`config.mk`:
```
export PLATFORM = ihp-sg13g2
export DESIGN_NAME = serial_parallel_flat
export DESIGN_NICKNAME = d
export VERILOG_FILES = /design/src/rtl/serial_parallel_if.sv /design/src/rtl/serial_parallel.sv /design/src/flat_wrapper.sv
export SDC_FILE = /design/constraint.sdc
export NUM_CORES = 1
export LEC_CHECK = 0
export ABC_AREA = 1
export BUFFER_PORTS_ARGS = -buffer_cell sg13g2_buf_2
export CORE_MARGIN = 20
export CORE_UTILIZATION = 51
export DETAILED_ROUTE_END_ITERATION = 7
export PLACE_DENSITY = 0.86
export SETUP_SLACK_MARGIN = 0.1
export SLEW_MARGIN = 20
export SYNTH_ARGS = -nofsm -noshare
export SYNTH_HDL_FRONTEND = slang
export SYNTH_SLANG_ARGS = --single-unit
```
`constraint.sdc`:
```
create_clock -name clk_32f -period 0.95 [get_ports clk_32f]
set_clock_uncertainty 0.05 [all_clocks]
set_input_delay 0.19 -clock clk_32f [delete_from_list [all_inputs] [get_ports clk_32f]]
set_output_delay 0.19 -clock clk_32f [all_outputs]
set_load 0.01 [all_outputs]
```
`src/rtl/serial_parallel_if.sv`:
```
// Serial link bundle: one serial bit in, recovered byte with valid and lock status out.
// Latency: none; this is wiring only.
// Backpressure: none; the serial channel cannot be stalled, so there is no ready signal.
interface serial_parallel_if;
  logic       Data_in;
  logic [7:0] Data_out;
  logic       valid_out;
  logic       active;

  // Side that drives the serial line and consumes the recovered bytes
  modport master (
    output Data_in,
    input  Data_out,
    input  valid_out,
    input  active
  );

  // Deserializer side
  modport slave (
    input  Data_in,
    output Data_out,
    output valid_out,
    output active
  );
endinterface

```
`src/rtl/serial_parallel.sv`:
```
// Deserializer: MSB-first serial bits to bytes, aligned and locked on the idle symbol.
// Latency: outputs register at the edge sampling a byte's LSB and hold for 8 bit clocks.
// Backpressure: none; one byte every 8 cycles, and idle bytes leave valid_out low.
module serial_parallel #(
  parameter logic [7:0]  IDLE_SYM   = 8'hBC,
  parameter int unsigned LOCK_COUNT = 4
) (
  input  logic           clk_32f,
  input  logic           reset,
  serial_parallel_if.slave link
);

  typedef enum logic [1:0] {
    SEARCH = 2'd0,
    SYNC   = 2'd1,
    ACTIVE = 2'd2
  } state_t;

  localparam logic [3:0] LOCK_CNT = 4'(LOCK_COUNT);

  // Only the 7 most recent bits are kept; the 8th bit of the window is the live input.
  logic [6:0] sr_q,        sr_d;
  logic [2:0] bit_cnt_q,   bit_cnt_d;
  logic [3:0] bc_cnt_q,    bc_cnt_d;
  state_t     state_q,     state_d;
  logic [7:0] data_out_q,  data_out_d;
  logic       valid_out_q, valid_out_d;

  logic [7:0] w;
  logic       boundary;
  logic       idle_hit;
  logic [3:0] bc_cnt_inc;

  // Byte window completed at this edge, and the boundary / idle-match qualifiers
  always_comb begin
    w          = {sr_q, link.Data_in};
    boundary   = (bit_cnt_q == 3'd7);
    idle_hit   = (w == IDLE_SYM);
    bc_cnt_inc = 4'(bc_cnt_q + 4'd1);
  end

  // Next-state logic: sliding search, idle-run counting, then byte capture once locked
  always_comb begin
    sr_d        = w[6:0];
    bit_cnt_d   = bit_cnt_q;
    bc_cnt_d    = bc_cnt_q;
    state_d     = state_q;
    data_out_d  = data_out_q;
    valid_out_d = valid_out_q;

    unique case (state_q)
      SEARCH: begin
        // Compare at every bit position; a hit fixes the byte phase at this edge,
        // even when it happens to coincide with a stale boundary.
        if (idle_hit) begin
          bit_cnt_d = 3'd0;
          bc_cnt_d  = 4'd1;
          state_d   = (LOCK_CNT == 4'd1) ? ACTIVE : SYNC;
        end
      end

      SYNC: begin
        bit_cnt_d = bit_cnt_q + 3'd1;
        if (boundary) begin
          if (idle_hit) begin
            if (bc_cnt_inc >= LOCK_CNT) begin
              bc_cnt_d = LOCK_CNT;
              state_d  = ACTIVE;
            end else begin
              bc_cnt_d = bc_cnt_inc;
            end
          end else begin
            // Wrong phase or a corrupted idle: forget the run and slide again
            bc_cnt_d  = 4'd0;
            bit_cnt_d = 3'd0;
            state_d   = SEARCH;
          end
        end
      end

      ACTIVE: begin
        bit_cnt_d = bit_cnt_q + 3'd1;
        if (boundary) begin
          if (idle_hit) begin
            valid_out_d = 1'b0;
          end else begin
            data_out_d  = w;
            valid_out_d = 1'b1;
          end
        end
      end

      default: begin
        state_d = SEARCH;
      end
    endcase
  end

  // State and datapath registers with synchronous active-low reset
  always_ff @(posedge clk_32f) begin
    if (!reset) begin
      sr_q        <= '0;
      bit_cnt_q   <= '0;
      bc_cnt_q    <= '0;
      state_q     <= SEARCH;
      data_out_q  <= '0;
      valid_out_q <= 1'b0;
    end else begin
      sr_q        <= sr_d;
      bit_cnt_q   <= bit_cnt_d;
      bc_cnt_q    <= bc_cnt_d;
      state_q     <= state_d;
      data_out_q  <= data_out_d;
      valid_out_q <= valid_out_d;
    end
  end

  assign link.Data_out  = data_out_q;
  assign link.valid_out = valid_out_q;
  // Lock is held for as long as the FSM stays in ACTIVE, which only reset leaves
  assign link.active    = (state_q == ACTIVE);

endmodule

```
`src/flat_wrapper.sv`:
```
// flat-port wrapper written by rule: the top's interface ports become plain ports
module serial_parallel_flat 
#(
  parameter logic [7:0]  IDLE_SYM   = 8'hBC,
  parameter int unsigned LOCK_COUNT = 4
)
  (clk_32f, reset, link_Data_in, link_Data_out, link_valid_out, link_active);
  serial_parallel_if link_i ();
  input  logic clk_32f;
  input  logic reset;
  input wire logic [$bits(link_i.Data_in)-1:0] link_Data_in;
  output wire logic [$bits(link_i.Data_out)-1:0] link_Data_out;
  output wire logic [$bits(link_i.valid_out)-1:0] link_valid_out;
  output wire logic [$bits(link_i.active)-1:0] link_active;
  assign link_i.Data_in = link_Data_in;
  assign link_Data_out = link_i.Data_out;
  assign link_valid_out = link_i.valid_out;
  assign link_active = link_i.active;
  serial_parallel #(.IDLE_SYM(IDLE_SYM), .LOCK_COUNT(LOCK_COUNT)) u_core (.clk_32f(clk_32f), .reset(reset), .link(link_i));
endmodule
```
; ---- Word-level counts from Yosys, hierarchy flattened
; Index checks and enable logic that the tools add are counted.
[classes]
n_addsub = 2
reduce_logical = 8
bitwise_logic = 2
n_lt_le_gt_ge = 1
muxes = 15
n_eq_ne = 7
[op_table]
columns = op, n
row1 = two-way mux 4 bit, 4
row2 = two-way mux 3 bit, 3
row3 = one-hot mux 3 bit (3 select lines), 1
row4 = == test 8 bit (second input constant), 1
row5 = two-way mux 2 bit, 4
row6 = one-hot mux 4 bit (2 select lines), 1
row7 = one-hot mux 2 bit (3 select lines), 1
row8 = AND reduction 3 bit, 2
row9 = adder 4 x 1 -> 4 bit (second input constant), 1
row10 = >= comparator 4 x 3 -> 1 bit (second input constant), 1
row11 = inequality test 2 x 1 -> 1 bit (second input constant), 2
row12 = AND reduction 2 bit, 2
row13 = AND reduction 4 bit, 1
row14 = adder 3 x 1 -> 3 bit (second input constant), 1
row15 = == test 3 bit (second input constant), 1
row16 = inequality test 3 bit (second input constant), 1
row17 = nonzero test 3 bit, 1
row18 = == test 2 x 1 -> 1 bit (second input constant), 1
row19 = == test 2 bit (second input constant), 1
row20 = logical NOT 2 bit, 1
row21 = NOT 1 bit, 2
row22 = nonzero test 2 bit, 1
row23 = two-way mux 1 bit, 1
[totals]
output_inout_bits = 10
reg_bits = 25

; ---- Logic depth before layout (Yosys ltp)
; Gate-level depths: netlist of run 1.
[depth]
ltp_word = 6
ltp_mapped = 9
mapped_depth_nobuf = 9

; ---- Worst setup path after synthesis of run 1
; OpenSTA, ideal clock, no wires.
[synth_timing]
path_type = register -> register
from = reg u_core.state_q[1]
to = reg u_core.data_out_q[2] (netlist: u_core.link.Data_out[2])
stages_incl_launch_ff = 8
path_buffers = 1
setup_slack_ns = -0.064
setup_time_ns = 0.122
arrival_ns = 0.842
period_less_slack_ns = 1.014
cell_sequence = dfrbpq_1 -> inv_4 -> nor2_2 -> nor2b_2 -> nand2_2 -> buf_8 -> o21ai_1 -> a21oi_1
[synth_via]
elab_chain_cells = 2
[synth_rtl]
columns = element, line_no
row1 = from (decl), serial_parallel.sv:25  ; state_t state_q, state_d;
row2 = from (signal assigned), serial_parallel.sv:112  ; state_q <= state_d;
row3 = == test 2 bit, --
row4 = via link_active, flat_wrapper.sv:14  ; output wire logic [$bits(link_i.active)-1:0] link_active;
row5 = AND reduction 3 bit (no source line), --
row6 = to (signal assigned), serial_parallel.sv:113  ; data_out_q <= data_out_d;
row7 = to (decl), serial_parallel.sv:26  ; logic [7:0] data_out_q, data_out_d;
; The timed path passes the listed nets, and every way through them passes these cells.
; A chain may end at the register's enable or synchronous reset.

; ---- Worst setup path in the final report of run 1
[layout_timing]
from = reg u_core.state_q[1]
to = reg u_core.data_out_q[7] (netlist: u_core.link.Data_out[7])
[layout_via]
elab_chain_cells = 2
[layout_rtl]
columns = element, line_no
row1 = == test 2 bit, serial_parallel.sv:51  ; unique case (state_q)
row2 = AND reduction 3 bit (no source line), --
; No other way between the ends.

==> metrics.yaml, run 1 <==
worst_setup_path:
  crit_end: "u_core.link.Data_out[7]"
  crit_type: "reg2reg"
  cp-start-kind: "register"
  r2r_end: "u_core.link.Data_out[7]"
  cp_data_arrival_time_ns: 1.05
  cp-startpoint: "u_core.state_q[1]"
  end_kind: "register"
  reg2reg_depth: 7
  worstReg2RegStart: "u_core.state_q[1]"
  required_ns: 0.98
  path_max_fanout: 8
  rrSetupSlack_ns: -0.08
synth:
  netlist_area_um2: 2140
  synth_top_area_share_pct: 55.0
  synth.area.top_cells: "dfrbpq_1, nand2_1, a21oi_1, inv_1, nor2_1"
  synth_common_cells: "nand2_1, inv_1, dfrbpq_1"
  ys.warnings.count: 1
  synth_seq_cells: 24
  yosysMostFrequentCell: "nand2_1"
  yosysTopAreaCell: "dfrbpq_1"
  synth_ff_type: "dfrbpq_1"
  synth.distinct_cells: 18
  syn_inst: 147
  ys_seq_area_share_pct: 55.0
  syn_avg_cell_area_um2: 14.6
timing:
  slew_viol_final: 0
  max_freq_ghz: 0.975
  slew_headroom_pct: 93.7
  finalCritPeriodShare_pct: 108
  final-hold-violation-count: 0
  worstMarginPinSlew_ns: 0.159
  setup_violations: 15
  drv_fanout: 0
  timing.final.ws_setup_ns: -0.0756
  rsz0062_at_grt: "yes"
  hold_ws_ns: 0.107
  fin_setup_tns_ns: -0.660
  period_needed_ns: 1.03
floorplan:
  start_util_pct: 55.0
  io_pins: 13
  die_x_um: 105
  n_tap_cell: 0
  fp.dieH_um: 105
  die_area_um2: 11000
  rows: 16
  core_um2: 3890
clock_tree:
  cts_tree: "built"
  cts_buffer_depth: 2
  cts_sinks: 24
  cts.clk_slew.worst_paths_ns: 0.07
  htreeDepth: 2
  clock_latency_ns: 0.20
  cts_hold_buf: 0
  cts_root_buffer: "buf_2"
  cts_made_buffers: 5
drt:
  first_pass_iters: 4
  vias: 1193
  drt_iter0_drc: 113
  avgRoutedWirePerCell_um: 19.0
  drtAntennaViolNets: 0
  via_per_inst: 5.28
  routed_wirelength_um: 4300
  remaining_drc_errors: 0
power:
  pwr_density_cell_nw_per_um2: 608
  peakVddDrop_uv: 9920
  leakage_nw: 82.7
placement:
  routabilityCongestion: 0.474
  dp_slack_ns: -0.0623
  dpl.hpwl_um: 2720
  placed_area_um2: 2550
  portBuffers: 12
grt:
  grt_pass1_vias: 1103
  grt_max_degree: 9
  grt_pass1_wl_um: 6560
  grt_usage_pct: 5.46
  overflow: 0
  grt_antenna_before_repair: 0
job:
  max_cap_violations: 0
final_layout:
  finalInstanceArea_um2: 2890
  fin_nets: 228
  n_antenna_cell: 0
  drive_above_1_share_pct: 28.3
  syn2layout_area_growth_pct: 35.2
outcome:
  status: "finished with violations"
  failed_checks: "negative setup slack"
worst_hold_path:
  hold_class: "in2reg"
  min_delay_path_depth: 3
layout make-up:
type                    count  area [um2]
repair buffers             51         454
fillers                   157         998
multi-input cells          91         847
tie cells                  24         174
flip-flops and latches     24        1190
inverters                  28         163
clock buffers               8        67.1
flip-flops by register name (all words and copies together), names as in the netlist:
name                   cells
u_core.link.Data_out       8
u_core.bit_cnt_q           3
u_core.bc_cnt_q            3
u_core.sr_q                7
u_core.link.valid_out      1
u_core.state_q             2
layout by cell type (no fill, tap or decap), types with 11 or more instances in the layout:
| cell type | netlist | routed |
|---|---|---|
| nor2_1 | 17 | 11 |
| buf_1 | 2 | 32 |
| o21ai_1 | 13 | 13 |
| nand2_1 | 29 | 22 |
| a21oi_1 | 17 | 11 |
| buf_2 | 0 | 24 |
| tiehi | 1 | 24 |
| inv_1 | 27 | 24 |
| dfrbpq_1 | 24 | 18 |
metrics by stage:
step	utilization, %	power [mW]	instances
finish	74.3	1.76	226
global route	74.3	1.81	226
CTS	72.5	1.76	224
detailed placement	65.6	1.43	200
global placement	65.6	1.43	200
floorplan	-	1.42	170
worst max-delay path, cell delays in order (launching register included):
cell	delay [ns]
dfrbpq_2	0.24
inv_4	0.04
nor2_2	0.08
nor2b_2	0.14
nand2_2	0.11
buf_8	0.11
o21ai_1	0.10
a21oi_1	0.05
how the worst min path moves through the flow:
stage	from	slack, ns	endpoint
6_report	reset	0.11	u_core.sr_q[2]
5_1_grt	reset	0.09	u_core.sr_q[2]
4_1_cts	reset	0.10	u_core.sr_q[2]
3_5_place_dp	u_core.link.Data_out[5]	0.23	u_core.link.Data_out[5]
3_3_place_gp	u_core.bit_cnt_q[2]	0.23	u_core.bit_cnt_q[2]
2_1_floorplan	u_core.sr_q[4]	0.21	u_core.sr_q[5]
power breakdown:
group | switching (mW) | internal [mW] | total (mW)
Combinational | 0.0364 | 0.0143 | 0.0508
Sequential | 0.00213 | 1.36 | 1.36
Clock | 0.204 | 0.141 | 0.344
Total | 0.242 | 1.52 | 1.76
what timing repair did:
item / CTS / global route
cloned: 0 / 0
setup buffers: 16 / 2
endpoints found under the setup margin: 18 / 18
pin swaps: 14 / 9
gates resized for setup: 23 / 14
metal layers:
layer	track usage [%]	up-vias	wire length, um
Metal3	6.97	68	1550
Metal4	0.633	3	407
Metal2	15.5	517	2310
Metal1	-	605	-
Metal5	0	-	20
logic make-up (layout without fill, tap and decap cells):
| group | Yosys count | in the layout | synth area share, % |
|---|---|---|---|
| DFF | 24 | 24 | 55.0 |
| other | 1 | 24 | 0.339 |
| AOI/OAI and AO/OA | 30 | 30 | 12.7 |
| buffers and inverters | 31 | 87 | 9.16 |
| and+or+nand+nor | 61 | 61 | 22.8 |
Note: power is estimated with default switching activity, not from simulation.
==> inputs of run 2 (changes only) <==
BUFFER_PORTS_ARGS = -buffer_cell sg13g2_buf_4   (was -buffer_cell sg13g2_buf_2)
==> metrics.yaml, run 2 (synthesis gave the netlist of run 1 again) <==
timing:
  rsz0062_at_grt: "yes"
  finalCritPeriodShare_pct: 108
  period_needed_ns: 1.02
  drv_fanout: 0
  final-hold-violation-count: 0
  worstMarginPinSlew_ns: 0.161
  timing.final.ws_setup_ns: -0.0736
  slew_viol_final: 0
  slew_headroom_pct: 93.6
  hold_ws_ns: 0.122
  setup_violations: 17
  max_freq_ghz: 0.977
power:
  pwr_density_cell_nw_per_um2: 602
  leakage_nw: 83.3
  peakVddDrop_uv: 5170
  p_total_mw: 1.76
clock_tree:
  cts.clk_slew.worst_paths_ns: 0.07
  cts_sinks: 24
  cts_made_buffers: 5
  clock_latency_ns: 0.20
  htreeDepth: 2
  cts_buffer_depth: 2
  cts_root_buffer: "buf_2"
  cts_tree: "built"
drt:
  routed_wirelength_um: 4300
  drtAntennaViolNets: 0
  avgRoutedWirePerCell_um: 19.0
  vias: 1191
  first_pass_iters: 4
  drt_iter0_drc: 100
  via_per_inst: 5.27
  remaining_drc_errors: 0
worst_setup_path:
  worst-path-buf-inv: 2
  end_kind: "register"
  crit_family: "simple AND/OR/NAND/NOR gates"
  path_max_fanout: 5
  reg2reg_depth: 9
  rrSetupSlack_ns: -0.07
  crit_type: "reg2reg"
  r2r_end: "u_core.bc_cnt_q[2]"
  cpMostUsedCell: "nand2_1"
  cp-start-kind: "register"
  cp_data_arrival_time_ns: 1.06
  worst_path_max_delay_cell: "dfrbpq_2"
  required_ns: 0.98
  worstReg2RegStart: "u_core.state_q[1]"
  critPathMaxStageDelay_ns: 0.22
  cp_cell_sequence: "buf_8 -> nor2b_2 -> buf_1 -> nand2_1 -> nand2_1 -> nor2_2 -> nand2_1 -> nand2_1 -> nor2_1"
grt:
  grt_pass1_vias: 1097
  grt_usage_pct: 5.30
  overflow: 0
  grt_max_degree: 9
  grt_pass1_wl_um: 6320
  grt_antenna_before_repair: 0
final_layout:
  fill_cells: 148
  fin_nets: 228
  stdcell_count: 226
  n_antenna_cell: 0
  layout_commonest_cell: "buf_1"
  drive_above_1_share_pct: 29.6
  syn2layout_area_growth_pct: 37.0
  final_cell_mix: "buf_1, inv_1, tiehi, nand2_1, buf_2"
  largest_register_ffs: 8
outcome:
  status: "finished with violations"
  failed_checks: "negative setup slack"
worst_hold_path:
  min_delay_path_depth: 3
  min_to: "u_core.bc_cnt_q[0]"
  hold_class: "in2reg"
  worstHoldStart: "reset"
floorplan:
  fp.dieH_um: 105
  die_x_um: 105
  rows: 16
  core_um2: 3890
  n_tap_cell: 0
  start_util_pct: 55.0
  io_pins: 13
  die_area_um2: 11000
job:
  max_cap_violations: 0
placement:
  portBuffers: 12
  placedCellCount: 199
  dpl.hpwl_um: 2510
  routabilityCongestion: 0.468
==> run 2: changes by cell type in the layout (fill, tap and decap cells not counted), moves of 3 or more <==
| cell | change |
|---|---|
| buf_4 | +11 |
| buf_2 | -6 |
| buf_1 | -4 |
| dfrbpq_1 | -3 |
| dfrbpq_2 | +3 |
==> run 2: layout make-up <==
class	count	area [um2]	area share, %
multi-input combinational	91	827	28.2
sequential	24	1190	40.7
timing repair buffer	51	506	17.3
tie	24	174	5.94
inverter	28	163	5.57
clock buffer	8	67.1	2.29
==> run 2: worst max path at each step <==
stage | from | end | depth (start not counted)
final | u_core.state_q[1] | u_core.bc_cnt_q[2] | 9
after global routing | u_core.state_q[1] | u_core.bc_cnt_q[2] | 9
after CTS | u_core.bit_cnt_q[1] | u_core.link.Data_out[4] | 7
after detailed placement | link_Data_in | u_core.state_q[1] | 9
after global placement | link_Data_in | u_core.state_q[1] | 9
after floorplan | u_core.state_q[1] | u_core.link.Data_out[2] | 7
==> run 2: through the flow <==
stage               setup slack [ns]  setup TNS (ns)  area (um2)  util [%]
detailed placement           -0.0519          -0.363        2600      66.7
floorplan                    -0.0363         -0.0363        2310         -
global route                  -0.143           -1.83        2930      75.3
CTS                          0.00949               0        2820      72.5
finish                       -0.0736          -0.598        2930      75.3
global placement             -0.0411          -0.142        2600      66.7
==> run 2: metal layers <==
layer / vias up / track usage, % / wire [um] / part of all wire, %
Metal4: 0 / 0 / 293 / 6.8
Metal3: 64 / 7.07 / 1610 / 37
Metal5: - / 0 / 0 / 0
Metal1: 601 / - / - / -
Metal2: 526 / 15.3 / 2400 / 56
==> run 2: timing repair <==
item | in CTS | in global routing
pin swaps | 13 | 17
setup buffers | 13 | 6
hold buffers | 0 | 0
endpoints found under the setup margin | 18 | 18
gates resized for setup | 20 | 18
==> run 2: power breakdown <==
group	internal, mW	switching [mW]	total, mW
logic	0.0147	0.0371	0.0518
registers	1.36	0.00242	1.36
clock network	0.141	0.207	0.348
total	1.52	0.246	1.76
==> run 2: worst reg2reg max path: cells and delay by family (launching register included) <==
family        cells  stage delay, ns
simple gates      7            0.44
buf+inv           2            0.18
flops             1            0.22
==> inputs of run 3 (changes only) <==
SKIP_LAST_GASP = 1   (was default)
==> metrics.yaml, run 3 (synthesis gave the netlist of run 1 again) <==
clock_tree:
  htreeDepth: 2
  cts.clk_slew.worst_paths_ns: 0.07
  cts_sinks: 24
  cts_tree: "built"
  cts_hold_buf: 0
  clock_latency_ns: 0.20
  cts_root_buffer: "buf_2"
  cts_buffer_depth: 2
  cts_made_buffers: 5
grt:
  grt_max_degree: 9
  grt_pass1_wl_um: 6320
  overflow: 0
  grt_antenna_before_repair: 0
  grt_usage_pct: 5.30
  grt_pass1_vias: 1097
timing:
  timing.final.ws_setup_ns: -0.104
  drv_fanout: 0
  final-hold-violation-count: 0
  slew_headroom_pct: 93.8
  setup_violations: 17
  finalCritPeriodShare_pct: 111
  period_needed_ns: 1.05
  max_freq_ghz: 0.949
  worstMarginPinSlew_ns: 0.156
  rsz0062_at_grt: "yes"
  fin_setup_tns_ns: -0.726
  slew_viol_final: 0
outcome:
  status: "finished with violations"
  failed_checks: "negative setup slack"
final_layout:
  largest_register_ffs: 8
  stdcell_count: 226
  final_cell_mix: "buf_1, inv_1, tiehi, nand2_1, buf_2"
  fin_nets: 228
  n_antenna_cell: 0
  syn2layout_area_growth_pct: 36.9
  layout_commonest_cell: "buf_1"
  drive_above_1_share_pct: 29.2
  final_util_pct: 75.3
worst_setup_path:
  path_max_fanout: 4
  crit_type: "reg2reg"
  end_kind: "register"
  cp_data_arrival_time_ns: 1.08
  required_ns: 0.98
  cp-start-kind: "register"
floorplan:
  die_x_um: 105
  rows: 16
  fp.dieH_um: 105
  core_um2: 3890
  io_pins: 13
  start_util_pct: 55.0
  n_tap_cell: 0
  die_area_um2: 11000
drt:
  drt_iter0_drc: 113
  vias: 1212
  avgRoutedWirePerCell_um: 19.6
  via_per_inst: 5.36
  routed_wirelength_um: 4430
  first_pass_iters: 4
  drtAntennaViolNets: 0
  remaining_drc_errors: 0
placement:
  dpl.hpwl_um: 2510
  routabilityCongestion: 0.468
  portBuffers: 12
  placedCellCount: 199
  dp_slack_ns: -0.0519
worst_hold_path:
  hold_class: "in2reg"
power:
  combPwrFrac_pct: 2.9
  p_total_mw: 1.76
  pwr-share-clk_pct: 19.7
  pwr_density_cell_nw_per_um2: 603
  seqPwrFrac_pct: 77.4
  switching_share_pct: 14.0
  peakVddDrop_uv: 5180
  p_sw_uw: 247
  leakage_nw: 82.8
  internal_power_mw: 1.52
job:
  max_cap_violations: 0
==> run 3: cell types whose count changed in the layout (fill, tap and decap cells not counted) <==
cell,before,now
inv_1,24,25
inv_2,3,2
==> run 3: final timing paths <==
path | startpoint | to | slack, ns | cells past startpoint
hold reg to reg | u_core.link.Data_out[6] | u_core.link.Data_out[6] | 0.25 | 2
setup reg to reg | u_core.sr_q[0] | u_core.state_q[1] | -0.10 | 8
hold / removal | reset | u_core.bc_cnt_q[0] | 0.12 | 3
setup / recovery | u_core.sr_q[0] | u_core.state_q[1] | -0.10 | 8
==> run 3: layout make-up <==
| class | count | area, um2 |
|---|---|---|
| inverter | 28 | 161 |
| tie | 24 | 174 |
| timing repair buffer | 51 | 506 |
| clock buffer | 8 | 67.1 |
| sequential | 24 | 1190 |
| multi-input combinational | 91 | 827 |
| fill | 150 | 962 |
==> run 3: critical path: stages, from the launching register on <==
cell and delay (ns):
dfrbpq_2 0.20, inv_2 0.03, nand2_2 0.06, nor2_2 0.11
buf_1 0.10, nand4_1 0.13, nor2_1 0.13, nor2_1 0.06
nor2_1 0.06
==> run 3: through the flow <==
| stage | cell area (um2) | hold slack, ns |
|---|---|---|
| after floorplan | 2310 | 0.208 |
| after global placement | 2600 | 0.226 |
| after detailed placement | 2600 | 0.231 |
| after CTS | 2820 | 0.115 |
| after global routing | 2930 | 0.118 |
| final | 2930 | 0.122 |
==> run 3: power groups by stage <==
stage	sequential (mW)	clock, mW	combinational, mW
floorplan	1.39	0	0.0268
global placement	1.39	0	0.0416
detailed placement	1.39	0	0.0421
CTS	1.36	0.359	0.0453
global route	1.36	0.392	0.0582
finish	1.37	0.348	0.0513
==> run 3: timing repair <==
item,4_1_cts,5_1_grt
cloned,0,0
setup buffers,13,6
pin swaps,13,17
resized for setup,20,17
endpoints found under the setup margin,18,18
==> run 3: metal layers <==
metal	up-vias	GRT usage [%]	wire length, um
Metal1	601	-	-
Metal2	541	15.3	2380
Metal3	70	7.07	1630
Metal4	0	0	414
Metal5	-	0	0
